[config.mk]
export PLATFORM = asap7
export DESIGN_NAME = rca_parametrizable
export DESIGN_NICKNAME = d
export VERILOG_FILES = /design/src/rtl/rca_pkg.sv /design/src/rtl/rca_full_adder.sv /design/src/rtl/rca_parametrizable.sv
export SDC_FILE = /design/constraint.sdc
export NUM_CORES = 1
export LEC_CHECK = 0
export ABC_CLOCK_PERIOD_IN_PS = 175
export BUFFER_PORTS_ARGS = -buffer_cell BUFx2_ASAP7_75t_R
export CAP_MARGIN = 0
export CORE_AREA = 3 3 7.1 7.3
export CORNER = BC
export DETAILED_ROUTE_END_ITERATION = 16
export DIE_AREA = 0 0 10.1 10.3
export PLACE_DENSITY = 0.65
export SYNTH_ARGS = -nofsm -noshare
export SYNTH_HDL_FRONTEND = slang
export SYNTH_SLANG_ARGS = --single-unit
[constraint.sdc]
# times in ps, capacitances in fF
create_clock -name clk -period 175 [get_ports clk]
set_clock_uncertainty 5 [all_clocks]
set_input_delay 35 -clock clk [delete_from_list [all_inputs] [get_ports clk]]
set_output_delay 35 -clock clk [all_outputs]
set_load 0.5 [all_outputs]
[src/rtl/rca_pkg.sv]
// Shared types and helpers for the parametrizable ripple-carry adder.
// The optional RCA_OVERFLOW_EN build is handled in the top level only.
package rca_pkg;

  localparam int RCA_DEFAULT_N = 4;

  typedef struct packed {
    logic s;
    logic co;
  } fa_out_t;

  // One full-adder cell: sum and carry-out from two operand bits and carry-in.
  function automatic fa_out_t fa_eval(input logic a, input logic b, input logic ci);
    fa_out_t r;
    r.s  = a ^ b ^ ci;
    r.co = (a & b) | (ci & (a ^ b));
    return r;
  endfunction

endpackage

[src/rtl/rca_full_adder.sv]
// Purely combinational 1-bit full adder, the repeated cell of the carry chain.
module rca_full_adder
  import rca_pkg::*;
(
  input  logic a,
  input  logic b,
  input  logic ci,
  output logic s,
  output logic co
);

  fa_out_t res_s;

  assign res_s = fa_eval(a, b, ci);
  assign s     = res_s.s;
  assign co    = res_s.co;

endmodule

[src/rtl/rca_parametrizable.sv]
// N-bit ripple-carry adder with a registered result (one cycle latency).
// Define RCA_OVERFLOW_EN to add the registered two's-complement overflow output Ovf.
module rca_parametrizable
  import rca_pkg::*;
#(
  parameter int N = RCA_DEFAULT_N
) (
  input  logic         clk,
  input  logic         rst_n,
  input  logic [N-1:0] A,
  input  logic [N-1:0] B,
  input  logic         Cin,
  input  logic         valid_in,
  output logic [N-1:0] Sum,
  output logic         Cout,
  output logic         valid_out
`ifdef RCA_OVERFLOW_EN
  ,
  output logic         Ovf
`endif
);

  logic [N:0]   carry_s;
  logic [N-1:0] sum_s;

  assign carry_s[0] = Cin;

  genvar i;
  generate
    for (i = 0; i < N; i++) begin : g_chain
      rca_full_adder u_fa (
        .a  (A[i]),
        .b  (B[i]),
        .ci (carry_s[i]),
        .s  (sum_s[i]),
        .co (carry_s[i+1])
      );
    end
  endgenerate

`ifdef RCA_OVERFLOW_EN
  // Result register: captures the chain only on valid samples, so idle X inputs never reach it.
  always_ff @(posedge clk or negedge rst_n) begin
    if (!rst_n) begin
      Sum       <= {N{1'b0}};
      Cout      <= 1'b0;
      Ovf       <= 1'b0;
      valid_out <= 1'b0;
    end else begin
      valid_out <= valid_in;
      if (valid_in) begin
        Sum  <= sum_s;
        Cout <= carry_s[N];
        Ovf  <= carry_s[N] ^ carry_s[N-1];
      end
    end
  end
`else
  // Result register: captures the chain only on valid samples, so idle X inputs never reach it.
  always_ff @(posedge clk or negedge rst_n) begin
    if (!rst_n) begin
      Sum       <= {N{1'b0}};
      Cout      <= 1'b0;
      valid_out <= 1'b0;
    end else begin
      valid_out <= valid_in;
      if (valid_in) begin
        Sum  <= sum_s;
        Cout <= carry_s[N];
      end
    end
  end
`endif

endmodule

[asap7_excerpts/config.mk]
# From asap7/config.mk (excerpt)
# The design's config.mk overrides what is set with ?=.
export DONT_USE_CELLS          = *x1p*_ASAP7* *xp*_ASAP7*
export DONT_USE_CELLS          += SDF* ICG*
export MIN_ROUTING_LAYER       ?= M2
export MIN_CLK_ROUTING_LAYER   ?= M4
export MAX_ROUTING_LAYER       ?= M7
[asap7_excerpts/tech.lef]
# From asap7/lef/asap7_tech_1x_201209.lef (excerpt)
LAYER M2
  TYPE ROUTING ;
  DIRECTION HORIZONTAL ;
  WIDTH 0.018 ;
  PITCH 0.045 0.036 ;
END M2
LAYER M3
  TYPE ROUTING ;
  DIRECTION VERTICAL ;
  PITCH 0.036 ;
  WIDTH 0.018 ;
END M3
LAYER M4
  TYPE ROUTING ;
  DIRECTION HORIZONTAL ;
  PITCH 0.048 ;
  WIDTH 0.024 ;
END M4
LAYER M5
  TYPE ROUTING ;
  DIRECTION VERTICAL ;
  PITCH 0.048 ;
  WIDTH 0.024 ;
END M5
LAYER M6
  TYPE ROUTING ;
  DIRECTION HORIZONTAL ;
  PITCH 0.064 ;
  WIDTH 0.032 ;
END M6
LAYER M7
  TYPE ROUTING ;
  DIRECTION VERTICAL ;
  PITCH 0.064 ;
  WIDTH 0.032 ;
  TYPE ROUTING ;
  DIRECTION VERTICAL ;
END M7
# From asap7/lef/asap7sc7p5t_28_R_1x_220121a.lef (excerpt)
SITE asap7sc7p5t
  CLASS CORE ;
  SIZE 0.054 BY 0.270 ;
END asap7sc7p5t
[asap7_excerpts/setRC.tcl]
# From asap7/setRC.tcl (excerpt)
# kohm/um and fF/um, for estimates until the routed wires are extracted.
set_layer_rc -layer M2 -resistance 4.62311E-02 -capacitance 1.84542E-01
set_layer_rc -layer M3 -resistance 3.63251E-02 -capacitance 1.53955E-01
set_layer_rc -layer M4 -resistance 2.03083E-02 -capacitance 1.89434E-01
set_layer_rc -layer M5 -resistance 1.93005E-02 -capacitance 1.71593E-01
set_layer_rc -layer M6 -resistance 1.18619E-02 -capacitance 1.76146E-01
set_layer_rc -layer M7 -resistance 1.25311E-02 -capacitance 1.47030E-01
set_wire_rc -signal -resistance 3.23151E-02 -capacitance 1.73323E-01
set_wire_rc -clock -resistance 5.13971E-02 -capacitance 1.44549E-01
[asap7_excerpts/cells.lib]
/* An excerpt, not the whole library; the values are those that the flow read. Cells: for some kinds
   of gate, the type with the most instances after synthesis of run 1. Some cells of the worst setup
   path after layout of run 1 are included. Delay tables are given for some arcs of that path. Where
   several tables fit an arc's edges, the slowest sets its delay; tables that set no delay on this
   path are left out. All files have the units and conditions of the first. Everything else is left
   out. */
/* asap7/lib/NLDM/asap7sc7p5t_INVBUF_RVT_FF_nldm_220122.lib.gz */
library (asap7sc7p5t_INVBUF_RVT_FF_nldm_211120) {
  delay_model : table_lookup;
  capacitive_load_unit (1,ff);
  leakage_power_unit : "1pW";
  time_unit : "1ps";
  voltage_unit : "1V";
  nom_temperature : 0;
  nom_voltage : 0.77;
  operating_conditions (PVT_0P77V_0C) {
    process : 1;
    temperature : 0;
    voltage : 0.77;
  }
  cell (INVx1_ASAP7_75t_R) {
    area : 0.04374;
    leakage_power () {
      value : 32.6162;
    }
    pin (Y) {
      direction : output;
      function : "!A";
    }
    pin (A) {
      direction : input;
      capacitance : 0.683716;
    }
  }
}
/* asap7/lib/NLDM/asap7sc7p5t_OA_RVT_FF_nldm_211120.lib.gz */
library (asap7sc7p5t_OA_RVT_FF_nldm_211120) {
  lu_table_template (delay_template_7x7_x1) {
    variable_1 : input_net_transition;
    variable_2 : total_output_net_capacitance;
  }
  cell (OA21x2_ASAP7_75t_R) {
    area : 0.10206;
    leakage_power () {
      value : 118.393;
    }
    pin (Y) {
      direction : output;
      function : "(A1 * B) + (A2 * B)";
      timing () {
        related_pin : "B";
        timing_sense : positive_unate;
        timing_type : combinational;
        when : "(A1 * !A2)";
        cell_rise (delay_template_7x7_x1) {
          index_1 ("5, 10, 20, 40, 80, 160, 320");
          index_2 ("1.44, 2.88, 5.76, 11.52, 23.04, 46.08, 92.16");
          values ( \
            "16.2206, 18.7715, 23.1502, 31.1067, 46.4611, 76.8978, 137.659", \
            "17.1387, 19.688, 24.067, 32.0298, 47.3849, 77.8255, 138.587", \
            "18.9316, 21.4773, 25.8598, 33.8223, 49.1643, 79.6105, 140.368", \
            "21.713, 24.3251, 28.7729, 36.8195, 52.1936, 82.6403, 143.418", \
            "25.7161, 28.3808, 32.8934, 40.9589, 56.4464, 86.9932, 147.727", \
            "31.0501, 33.8855, 38.5195, 46.6284, 62.1785, 92.6434, 153.608", \
            "37.5161, 40.666, 45.6937, 54.1401, 69.7116, 100.244, 161.192" \
          );
        }
      }
    }
    pin (A1) {
      direction : input;
      capacitance : 0.618357;
    }
    pin (A2) {
      direction : input;
      capacitance : 0.64849;
    }
    pin (B) {
      direction : input;
      capacitance : 0.636321;
    }
  }
}
/* asap7/lib/NLDM/asap7sc7p5t_SIMPLE_RVT_FF_nldm_211120.lib.gz */
library (asap7sc7p5t_SIMPLE_RVT_FF_nldm_250407) {
  lu_table_template (delay_template_7x7) {
    variable_1 : input_net_transition;
    variable_2 : total_output_net_capacitance;
  }
  cell (FAx1_ASAP7_75t_R) {
    area : 0.20412;
    cell_leakage_power : 145.43;
    leakage_power () {
      value : 145.43;
    }
    pin (CON) {
      direction : output;
      function : "(!A * !B) + (!A * !CI) + (!B * !CI)";
      timing () {
        related_pin : "CI";
        timing_sense : negative_unate;
        timing_type : combinational;
        when : "(!A * B)";
        cell_rise (delay_template_7x7) {
          index_1 ("5, 10, 20, 40, 80, 160, 320");
          index_2 ("0.72, 1.44, 2.88, 5.76, 11.52, 23.04, 46.08");
          values ( \
            "13.4748, 17.357, 24.9282, 39.8634, 69.5852, 128.93, 247.564", \
            "14.9002, 18.8075, 26.4331, 41.4159, 71.1427, 130.533, 249.192", \
            "17.9819, 21.8717, 29.5052, 44.5427, 74.3594, 133.754, 252.422", \
            "23.0376, 27.7676, 35.8551, 50.8996, 80.7694, 140.195, 258.893", \
            "29.8491, 36.0523, 46.5197, 63.7903, 93.7402, 153.196, 271.911", \
            "39.5308, 47.439, 60.9668, 83.2717, 119.301, 179.353, 298.026", \
            "53.6574, 63.7387, 81.1901, 110.409, 157.159, 230.078, 350.627" \
          );
        }
      }
    }
    pin (SN) {
      direction : output;
      function : "(A * B * !CI) + (A * !B * CI) + (!A * B * CI) + (!A * !B * !CI)";
    }
    pin (A) {
      direction : input;
      capacitance : 2.04328;
    }
    pin (B) {
      direction : input;
      capacitance : 2.24198;
    }
    pin (CI) {
      direction : input;
      capacitance : 1.65129;
    }
  }
  cell (NAND2x1_ASAP7_75t_R) {
    area : 0.08748;
    cell_leakage_power : 73.0228;
    leakage_power () {
      value : 73.0228;
    }
    pin (Y) {
      direction : output;
      function : "(!A) + (!B)";
      timing () {
        related_pin : "B";
        timing_sense : negative_unate;
        timing_type : combinational;
        cell_rise (delay_template_7x7) {
          index_1 ("5, 10, 20, 40, 80, 160, 320");
          index_2 ("0.72, 1.44, 2.88, 5.76, 11.52, 23.04, 46.08");
          values ( \
            "6.22961, 8.31209, 12.2772, 19.9626, 35.14, 65.3641, 125.764", \
            "7.80387, 9.91639, 13.8902, 21.6295, 36.8554, 67.1283, 127.512", \
            "10.0462, 12.84, 17.2648, 25.0184, 40.2995, 70.6058, 131.058", \
            "13.3297, 16.99, 22.7989, 31.8865, 47.2529, 77.6117, 138.115", \
            "18.2496, 23.0692, 30.6842, 42.7136, 61.0688, 91.7357, 152.261", \
            "25.8527, 32.0535, 42.1948, 58.0262, 82.2779, 119.461, 180.477", \
            "38.1517, 46.3585, 59.5284, 80.5217, 112.785, 161.697, 236.168" \
          );
        }
      }
    }
    pin (A) {
      direction : input;
      capacitance : 1.07898;
    }
    pin (B) {
      direction : input;
      capacitance : 1.08055;
    }
  }
}
/* asap7/lib/NLDM/asap7sc7p5t_SEQ_RVT_FF_nldm_220123.lib */
library (asap7sc7p5t_SEQ_RVT_FF_nldm_220123) {
  cell (DFFASRHQNx1_ASAP7_75t_R) {
    area : 0.37908;
    leakage_power () {
      value : 190.671;
    }
    pin (QN) {
      direction : output;
      function : "IQN";
    }
    pin (CLK) {
      direction : input;
      capacitance : 0.503152;
    }
    pin (D) {
      direction : input;
      capacitance : 0.623429;
    }
    pin (RESETN) {
      direction : input;
      capacitance : 0.802909;
    }
    pin (SETN) {
      direction : input;
      capacitance : 1.16446;
    }
    ff (IQN,IQNN) {
      clear : "!SETN";
      clocked_on : "CLK";
      next_state : "!D";
      preset : "!RESETN";
    }
  }
}
The excerpt's cells in the synthesized netlist of run 1

Instances and area:

| library cell    | number | area of all instances (µm²) |
|---|---|---|
| INVx1           | 9      | 0.394 |
| DFFASRHQNx1     | 6      | 2.274 |
| OA21x2          | 5      | 0.510 |
| NAND2x1         | 5      | 0.437 |
| FAx1            | 4      | 0.816 |
| other types (2) | 2      | 0.190 |
| total           | 31     | 4.622 |

Worst setup path after layout of run 1, arc by arc

With extracted wires. A load is pins plus wire; the timer also models wire resistance, so a delay can differ from the table's value at that load.

Path kind: input to register
Arrival at the input port: 35.0 ps

Arcs:

| library cell | pins      | edges        | input wire delay (ps) | input transition (ps) | fanout | load capacitance (fF) | arc delay (ps) |
|---|---|---|---|---|---|---|---|
| BUFx6f       | A -> Y    | fall -> fall | 0.1                   | 0.4                   | 1      | 2.31                  | 9.7 |
| FAx1         | B -> CON  | fall -> rise | 0.1                   | 5.3                   | 1      | 0.81                  | 15.5 |
| INVx1        | A -> Y    | rise -> fall | 0.1                   | 25.3                  | 1      | 1.73                  | 11.8 |
| FAx1         | CI -> CON | fall -> rise | 0.1                   | 14.8                  | 1      | 0.75                  | 16.5 |
| INVx1        | A -> Y    | rise -> fall | 0.1                   | 26.0                  | 1      | 1.68                  | 11.7 |
| FAx1         | CI -> CON | fall -> rise | 0.1                   | 14.6                  | 1      | 0.79                  | 16.7 |
| INVx1        | A -> Y    | rise -> fall | 0.1                   | 26.3                  | 1      | 1.70                  | 11.9 |
| FAx1         | CI -> SN  | fall -> fall | 0.1                   | 14.8                  | 1      | 1.21                  | 35.2 |
| NAND2x1      | B -> Y    | fall -> rise | 0.1                   | 28.2                  | 1      | 0.71                  | 11.3 |
| OA21x2       | B -> Y    | rise -> rise | 0.1                   | 14.7                  | 1      | 0.66                  | 16.6 |

Arrival: 192.9 ps
Required time: 181.7 ps
Path slack: -11.2 ps

==> flow_summary.yaml, run 1 <==
global_route:
  overflow: 0
  grtUsageTotal_pct: 1.423
  grt_pass1_wl_um: 163
  grt_max_degree: 12
  grt_pass1_vias: 319
pwr:
  total_power_mw: 0.1447
  ir_worst_vdd_uv: 3778
  power_leakage_nw: 3.297
  powerDensity_nw_per_um2: 19930
clocking:
  clk_pin_slew_ps: 9
  cts.sinks: 6
  htreeDepth: 1
  cts_setup_buffers: 0
  cts_buffer_depth: 2
  insertion_delay_ps: 26
  cts-buffers-inserted: 3
  cts_root_buf: "BUFx2"
  cts_tree: "done"
timing:
  setup_tns_ps: -11.19
  slew-limit-headroom_pct: 88.97
  fmax_mhz: 5371
  rsz0062_at_grt: "yes"
  timing.final.crit_share_pct: 106.4
  period_minus_slack_ps: 186.2
  maxSlewViolCount: 0
  timing.final.ws_setup_ps: -11.19
  tightest_slew_ps: 35.30
  setup_violations: 1
  hold_viol_final: 0
die:
  io_pins: 18
  die_area_um2: 104.0
  placementRows: 15
  die_x_um: 10.10
  floorplan.core_area_um2: 16.40
  initial_utilization_pct: 28.18
  die_y_um: 10.30
yosys:
  synth_cell_types: 7
  synth.avg_cell_area_um2: 0.1491
  synth_seq_cells: 6
  synth_area_um2: 4.622
  yosysWarnings: 1
  synth.largest_area_cell: "DFFASRHQNx1"
  ys_seq_area_share_pct: 49.21
  yosys-top-cells-area: "DFFASRHQNx1, FAx1, OA21x2"
  synth.top_cell.area_share_pct: 49.21
  syn-instance-count: 31
layout:
  final_area_um2: 7.261
  final_nets: 74
  antenna_cells: 0
  synthToLayoutAreaGrowth_pct: 57.09
  drive_gt1_share_pct: 46.43
drt:
  drc_errors: 0
  ant_nets: 0
  first_pass_iters: 2
  drtIter0Drc: 5
  vias: 312
  wl_um: 110
  viasPerCell: 3.628
  wire_per_inst_um: 1.279
outcome:
  violations: "setup timing"
  status: "finished with violations"
worst_hold_path:
  hp-class: "primary input to asynchronous set/reset pin"
place:
  dpl_worst_slack_ps: -43.59
  place_hpwl_um: 103.9
  gp_congestion: 0.4325
  place_area_um2: 6.809
  portBuffers: 17
worst_setup_path:
  arrival_ps: 193
  startpoint_type: "primary input"
  crit_top_cell: "FAx1"
  crit_chain: "BUFx6f > FAx1 > INVx1 > FAx1 > INVx1 > FAx1 > INVx1 > FAx1 > NAND2x1 > OA21x2"
  worst_path_max_delay_cell: "FAx1"
  worst-path-buf-inv: 4
  end_kind: "flip-flop"
  required_ps: 182
  path_class: "primary input to flip-flop"
  max_stage_delay_ps: 35
  cp_max_fo: 1
  critPathTopFamily: "adder cells"
run:
  maxCapViolations: 0
power by group:
group	switching [mW]	internal [mW]
clock	0.0171	0.0227
combinational	0.0217	0.0263
sequential	0.00217	0.0548
worst paths after layout:
check | end | slack [ps] | depth (start not counted) | startpoint
hold / removal | valid_out | 10 | 2 | rst_n
setup reg to reg | Sum[1] | 93 | 2 | Sum[1]
min in group clk | valid_out | 13 | 1 | valid_in
max in group asynchronous | Sum[2] | 144 | 2 | rst_n
setup / recovery | Sum[3] | -11 | 10 | B[0]
hold reg to reg | Sum[0] | 44 | 2 | Sum[0]
flip-flops by register name, indices dropped and copies added (netlist names):
signal and cells:
Cout 1, Sum 4, valid_out 1
cells in the mapped netlist, drive strengths merged:
library cell / n
OA21: 5
DFFASRHQN: 6
NAND2: 5
INV: 9
TIEHI: 1
FA: 4
BUF: 1
per-stage QoR:
stage	hold slack [ps]	utilization, %	instances
after CTS	10.28	44.27	86
after detailed placement	33.03	41.51	82
after global placement	32.88	41.51	82
after floorplan	13.10	-	36
final	10.41	44.27	86
after global routing	10.42	44.27	86
cell usage in the layout, fill, tap and decap left out:
master	instances
BUFx3	1
BUFx6f	2
NAND2x1	5
FAx1	4
TIEHIx1	6
DFFASRHQNx1	6
BUFx2	18
INVx1	9
OA21x2	5
cell families after synthesis:
logic type	after synthesis	share of synthesized area (%)
buffers and inverters	10	11.67
adders and majority gates	4	17.67
and+or+nand+nor	5	9.464
other	1	0.9464
AOI/OAI and AO/OA	5	11.04
DFF	6	49.21
area by class of cell:
cell class | instances | area [um2]
tap | 30 | 0.8748
inverter | 9 | 0.3937
sequential | 6 | 2.274
clock buffer | 3 | 0.2187
timing repair buffer | 18 | 1.473
fill | 95 | 9.142
tie | 6 | 0.2624
multi-input combinational | 14 | 1.764
timing repair:
| item | in CTS | in global routing |
|---|---|---|
| endpoints found under the setup margin | 1 | 1 |
| hold buffers | 1 | 0 |
| resized for setup | 7 | 0 |
| endpoints found under the hold margin | 6 | 0 |
layer usage:
metal / track usage (%) / routed length, um / up-vias
M1: - / - / 123
M2: 2.050 / 31 / 157
M3: 1.844 / 38 / 21
M4: 2.240 / 28 / 11
M5: 1.254 / 12 / 0
M6: 0 / 0 / 0
M7: 0 / 0 / -
No activity file was read; power rests on OpenSTA's default activity.
==> run 2, diff against run 1 <==
- SKIP_CTS_REPAIR_TIMING: not set -> 1
==> flow_summary.yaml, run 2 (synthesized netlist as in run 1, its figures left out) <==
worst_setup_path:
  end_kind: "flip-flop"
  regToRegSetupSlack_ps: 93
  endpoint: "Sum[3]"
  timing.critical_path.from: "B[0]"
  arrival_ps: 193
  cp_max_fo: 1
  required_ps: 182
  worst-r2r-cell-count: 2
  rr_endpoint: "Sum[1]"
  startpoint_type: "primary input"
  rr_startpoint: "Sum[1]"
  path_class: "primary input to flip-flop"
global_route:
  grtUsageTotal_pct: 1.404
  grt_pass1_vias: 313
  grt_pass1_wl_um: 160
  overflow: 0
  grt_max_degree: 12
outcome:
  status: "finished with violations"
  violations: "setup timing"
drt:
  drc_errors: 0
  first_pass_iters: 2
  wl_um: 109
  wire_per_inst_um: 1.267
  viasPerCell: 3.651
  vias: 314
  ant_nets: 0
  drtIter0Drc: 4
layout:
  antenna_cells: 0
  nFillCells: 93
  layout_common_cells: "BUFx2, INVx1, DFFASRHQNx1, TIEHIx1"
  final_core_util_pct: 44.80
  drive_gt1_share_pct: 46.43
  final_nets: 74
  reg_top3: "Sum (4), Cout (1), valid_out (1)"
  top_register: "Sum"
  final_area_um2: 7.348
  synthToLayoutAreaGrowth_pct: 58.99
  layout_commonest_cell: "BUFx2"
  largest_reg_flops: 4
clocking:
  cts-buffers-inserted: 3
  cts_buffer_depth: 2
  htreeDepth: 1
  cts_tree: "done"
  insertion_delay_ps: 26
  cts.sinks: 6
  cts_root_buf: "BUFx2"
  clk_pin_slew_ps: 9
run:
  maxCapViolations: 0
place:
  dpl_worst_slack_ps: -43.59
  place_hpwl_um: 103.9
  portBuffers: 17
  gp_congestion: 0.4325
  place_area_um2: 6.809
die:
  floorplan.core_area_um2: 16.40
  die_y_um: 10.30
  die_x_um: 10.10
  io_pins: 18
  placementRows: 15
  die_area_um2: 104.0
  initial_utilization_pct: 28.18
timing:
  timing.final.crit_share_pct: 106.2
  hold_viol_final: 0
  fmax_mhz: 5383
  period_minus_slack_ps: 185.8
  setup_violations: 1
  tightest_slew_ps: 35.30
  timing.final.ws_setup_ps: -10.76
  rsz0062_at_grt: "yes"
  slew-limit-headroom_pct: 88.97
  setup_tns_ps: -10.76
  maxSlewViolCount: 0
worst_hold_path:
  hp-class: "primary input to asynchronous set/reset pin"
pwr:
  power_leakage_nw: 3.384
  powerDensity_nw_per_um2: 19780
  ir_worst_vdd_uv: 3822
-- run 2: cell types whose count changed in the layout (fill, tap and decap cells not counted) --
cell     delta
BUFx4f      +1
BUFx6f      -2
BUFx12f     +1
-- run 2: per-layer routing --
layer / part of all wire [%] / routed length (um) / track usage, % / vias to the layer above
M1: - / - / - / 123
M2: 28 / 31 / 1.916 / 157
M3: 35 / 38 / 1.759 / 21
M4: 25 / 27 / 2.358 / 13
M5: 11 / 12 / 1.292 / 0
M6: 0 / 0 / 0 / 0
M7: 0 / 0 / 0 / -
-- run 2: critical path: stages --
cell	delay, ps
BUFx12f	10
FAx1	15
INVx1	12
FAx1	16
INVx1	12
FAx1	17
INVx1	12
FAx1	35
NAND2x1	11
OA21x2	17
-- run 2: final cells by class --
type | instances | area (um2) | share of cell area [%]
Tie cell | 6 | 0.2624 | 3.571
Tap cell | 30 | 0.8748 | 11.90
Timing Repair Buffer | 18 | 1.560 | 21.23
Clock buffer | 3 | 0.2187 | 2.976
Multi-Input combinational cell | 14 | 1.764 | 24.01
Sequential cell | 6 | 2.274 | 30.95
Inverter | 9 | 0.3937 | 5.357
-- run 2: where the power goes --
group | switching, mW | internal [mW] | total [mW] | leakage (nW)
registers | 0.00217 | 0.0548 | 0.0570 | 0.729
clock network | 0.0171 | 0.0227 | 0.0398 | 0.130
logic | 0.0216 | 0.0270 | 0.0486 | 2.52
-- run 2: worst min path at each step --
stage	start	endpoint	slack, ps	cells after the start
final	rst_n	valid_out	10	2
after global routing	rst_n	valid_out	10	2
after CTS	rst_n	valid_out	-1	1
after detailed placement	rst_n	Cout	33	1
after global placement	rst_n	Cout	33	1
after floorplan	rst_n	Cout	13	0
-- run 2: through the flow --
step	hold WS [ps]	total power, mW	instances
floorplan	13.10	0.08625	36
detailed placement	33.03	0.1050	82
CTS	-1.093	0.1446	85
global route	10.42	0.1512	86
global placement	32.88	0.1046	82
finish	10.41	0.1453	86
==> run 3, diff against run 2 <==
--- a/config.mk
+++ b/config.mk
@@ -14,3 +14,3 @@
 export DIE_AREA = 0 0 10.1 10.3
-export PLACE_DENSITY = 0.65
+export PLACE_DENSITY = 0.68
 export SKIP_CTS_REPAIR_TIMING = 1
@@ -18,2 +18,4 @@
 export SYNTH_HDL_FRONTEND = slang
+export SYNTH_HIERARCHICAL = 1
+export SYNTH_MINIMUM_KEEP_SIZE = 0
 export SYNTH_SLANG_ARGS = --single-unit
==> constraint.sdc (replaced) <==
# times in ps, capacitances in fF
create_clock -name clk -period 175 [get_ports clk]
set_clock_uncertainty 5 [all_clocks]
set_input_delay 8.75 -clock clk [delete_from_list [all_inputs] [get_ports clk]]
set_output_delay 8.75 -clock clk [all_outputs]
set_load 0.5 [all_outputs]
==> flow_summary.yaml, run 3 <==
outcome:
  status: "complete, no violations"
die:
  die_area_um2: 104.0
  floorplan.core_area_um2: 16.40
  die_x_um: 10.10
  initial_utilization_pct: 31.20
  die_y_um: 10.30
  placementRows: 15
  io_pins: 18
worst_setup_path:
  arrival_ps: 181
  cp_max_fo: 1
  required_ps: 182
  path_class: "primary input to flip-flop"
  startpoint_type: "primary input"
  end_kind: "flip-flop"
layout:
  layout_common_cells: "BUFx2, INVx3, INVx1"
  top_register: "Sum"
  reg_top3: "Sum (4), Cout (1), valid_out (1)"
  synthToLayoutAreaGrowth_pct: 58.68
  final_nets: 83
  antenna_cells: 0
  largest_reg_flops: 4
  drive_gt1_share_pct: 56.92
  layout_commonest_cell: "BUFx2"
drt:
  drc_errors: 0
  first_pass_iters: 2
  wl_um: 115
  ant_nets: 0
  drtIter0Drc: 4
  vias: 347
  wire_per_inst_um: 1.211
  viasPerCell: 3.653
clocking:
  cts_buffer_depth: 2
  clk_pin_slew_ps: 8
  cts_root_buf: "BUFx2"
  insertion_delay_ps: 26
  cts.sinks: 6
  cts-buffers-inserted: 3
  cts_tree: "done"
  htreeDepth: 1
place:
  gp_congestion: 0.4530
  place_hpwl_um: 102.7
  dpl_worst_slack_ps: -27.04
  portBuffers: 17
timing:
  fmax_mhz: 5742
  setup_tns_ps: 0
  maxSlewViolCount: 0
  setup_violations: 0
  whs_ps: 3.243
  rsz0062_at_grt: "yes"
  timing.final.ws_setup_ps: 0.8401
  hold_viol_final: 0
  tightest_slew_ps: 48.63
  timing.final.crit_share_pct: 99.52
  period_minus_slack_ps: 174.2
  slew-limit-headroom_pct: 84.80
yosys:
  synth.top_cell.area_share_pct: 44.44
  yosys-top-cells-area: "DFFASRHQNx1, FAx1, INVx3"
  synth.largest_area_cell: "DFFASRHQNx1"
  ys_seq_area_share_pct: 44.44
  synth_cell_types: 10
  synthTopCellsByCount: "INVx3, INVx1, DFFASRHQNx1"
  synth_seq_cells: 6
  synth.most_common_cell: "INVx3"
  yosysWarnings: 36
  synth.avg_cell_area_um2: 0.1383
  syn-instance-count: 37
  async_flop_share_pct: 100.0
  synthFlopType: "DFFASRHQNx1"
  synth_area_um2: 5.118
pwr:
  total_power_mw: 0.1567
  ir_worst_vdd_uv: 3836
  power_leakage_nw: 3.745
  powerDensity_nw_per_um2: 19290
global_route:
  grt_pass1_wl_um: 173
  grtUsageTotal_pct: 1.483
  grt_max_degree: 12
  grt_pass1_vias: 323
  overflow: 0
worst_hold_path:
  hp-class: "primary input to flip-flop"
run:
  maxCapViolations: 0
## run 3: cell types whose count changed after synthesis, sizes merged
cell	before	now
OA21	5	1
INV	9	15
NOR2	0	4
NAND2	5	1
AO21	0	4
## run 3: power by group
group | switching, mW | leakage, nW | internal, mW
combinational | 0.0269 | 2.91 | 0.0328
clock | 0.0171 | 0.130 | 0.0227
sequential | 0.00448 | 0.705 | 0.0527
total | 0.0485 | 3.74 | 0.108
## run 3: path summary, 6_finish.rpt
check / from / to / slack (ps) / depth (start not counted)
setup / recovery: A[0] / Sum[3] / 0.8 / 10
hold / removal: valid_in / valid_out / 3 / 2
setup reg to reg: Cout / Cout / 90 / 2
hold reg to reg: Sum[2] / Sum[2] / 44 / 2
max in group asynchronous: rst_n / valid_out / 146 / 4
min in group asynchronous: rst_n / Sum[2] / 8 / 4
## run 3: layout make-up
type / count / area [um2]
clock buffer: 3 / 0.2187
fill: 105 / 8.281
timing repair buffer: 21 / 1.837
sequential: 6 / 2.274
multi-input combinational: 14 / 1.764
inverter: 15 / 0.8894
tap: 30 / 0.8748
tie: 6 / 0.2624
## run 3: critical path: stages
cell     delay (ps)
BUFx12f          10
FAx1             22
INVx3             8
FAx1             22
INVx3             9
FAx1             22
INVx3             9
FAx1             46
INVx3             8
AO21x2           15
## run 3: cells by family (layout without fill, tap and decap cells)
group	count (synthesis)	count (layout)	synth area share [%]
DFF	6	6	44.44
and+or+nand+nor	5	5	8.547
adders and majority gates	4	4	15.95
buffers and inverters	16	39	20.23
other	1	6	0.8547
AOI/OAI and AO/OA	5	5	9.972
## run 3: metrics by stage
stage	area, um2	util (%)	std cells
3_5_place_dp	7.305	44.53	88
3_3_place_gp	7.305	44.53	88
4_1_cts	7.523	45.87	91
2_1_floorplan	5.336	-	42
6_report	8.121	49.51	95
5_1_grt	8.121	49.51	95
## run 3: layer usage
metal	wire (um)	vias up	track usage, %
M7	0	-	0
M6	0	0	0
M5	13	0	1.862
M4	35	8	2.161
M3	36	23	1.560
M2	29	175	2.221
M1	-	141	-
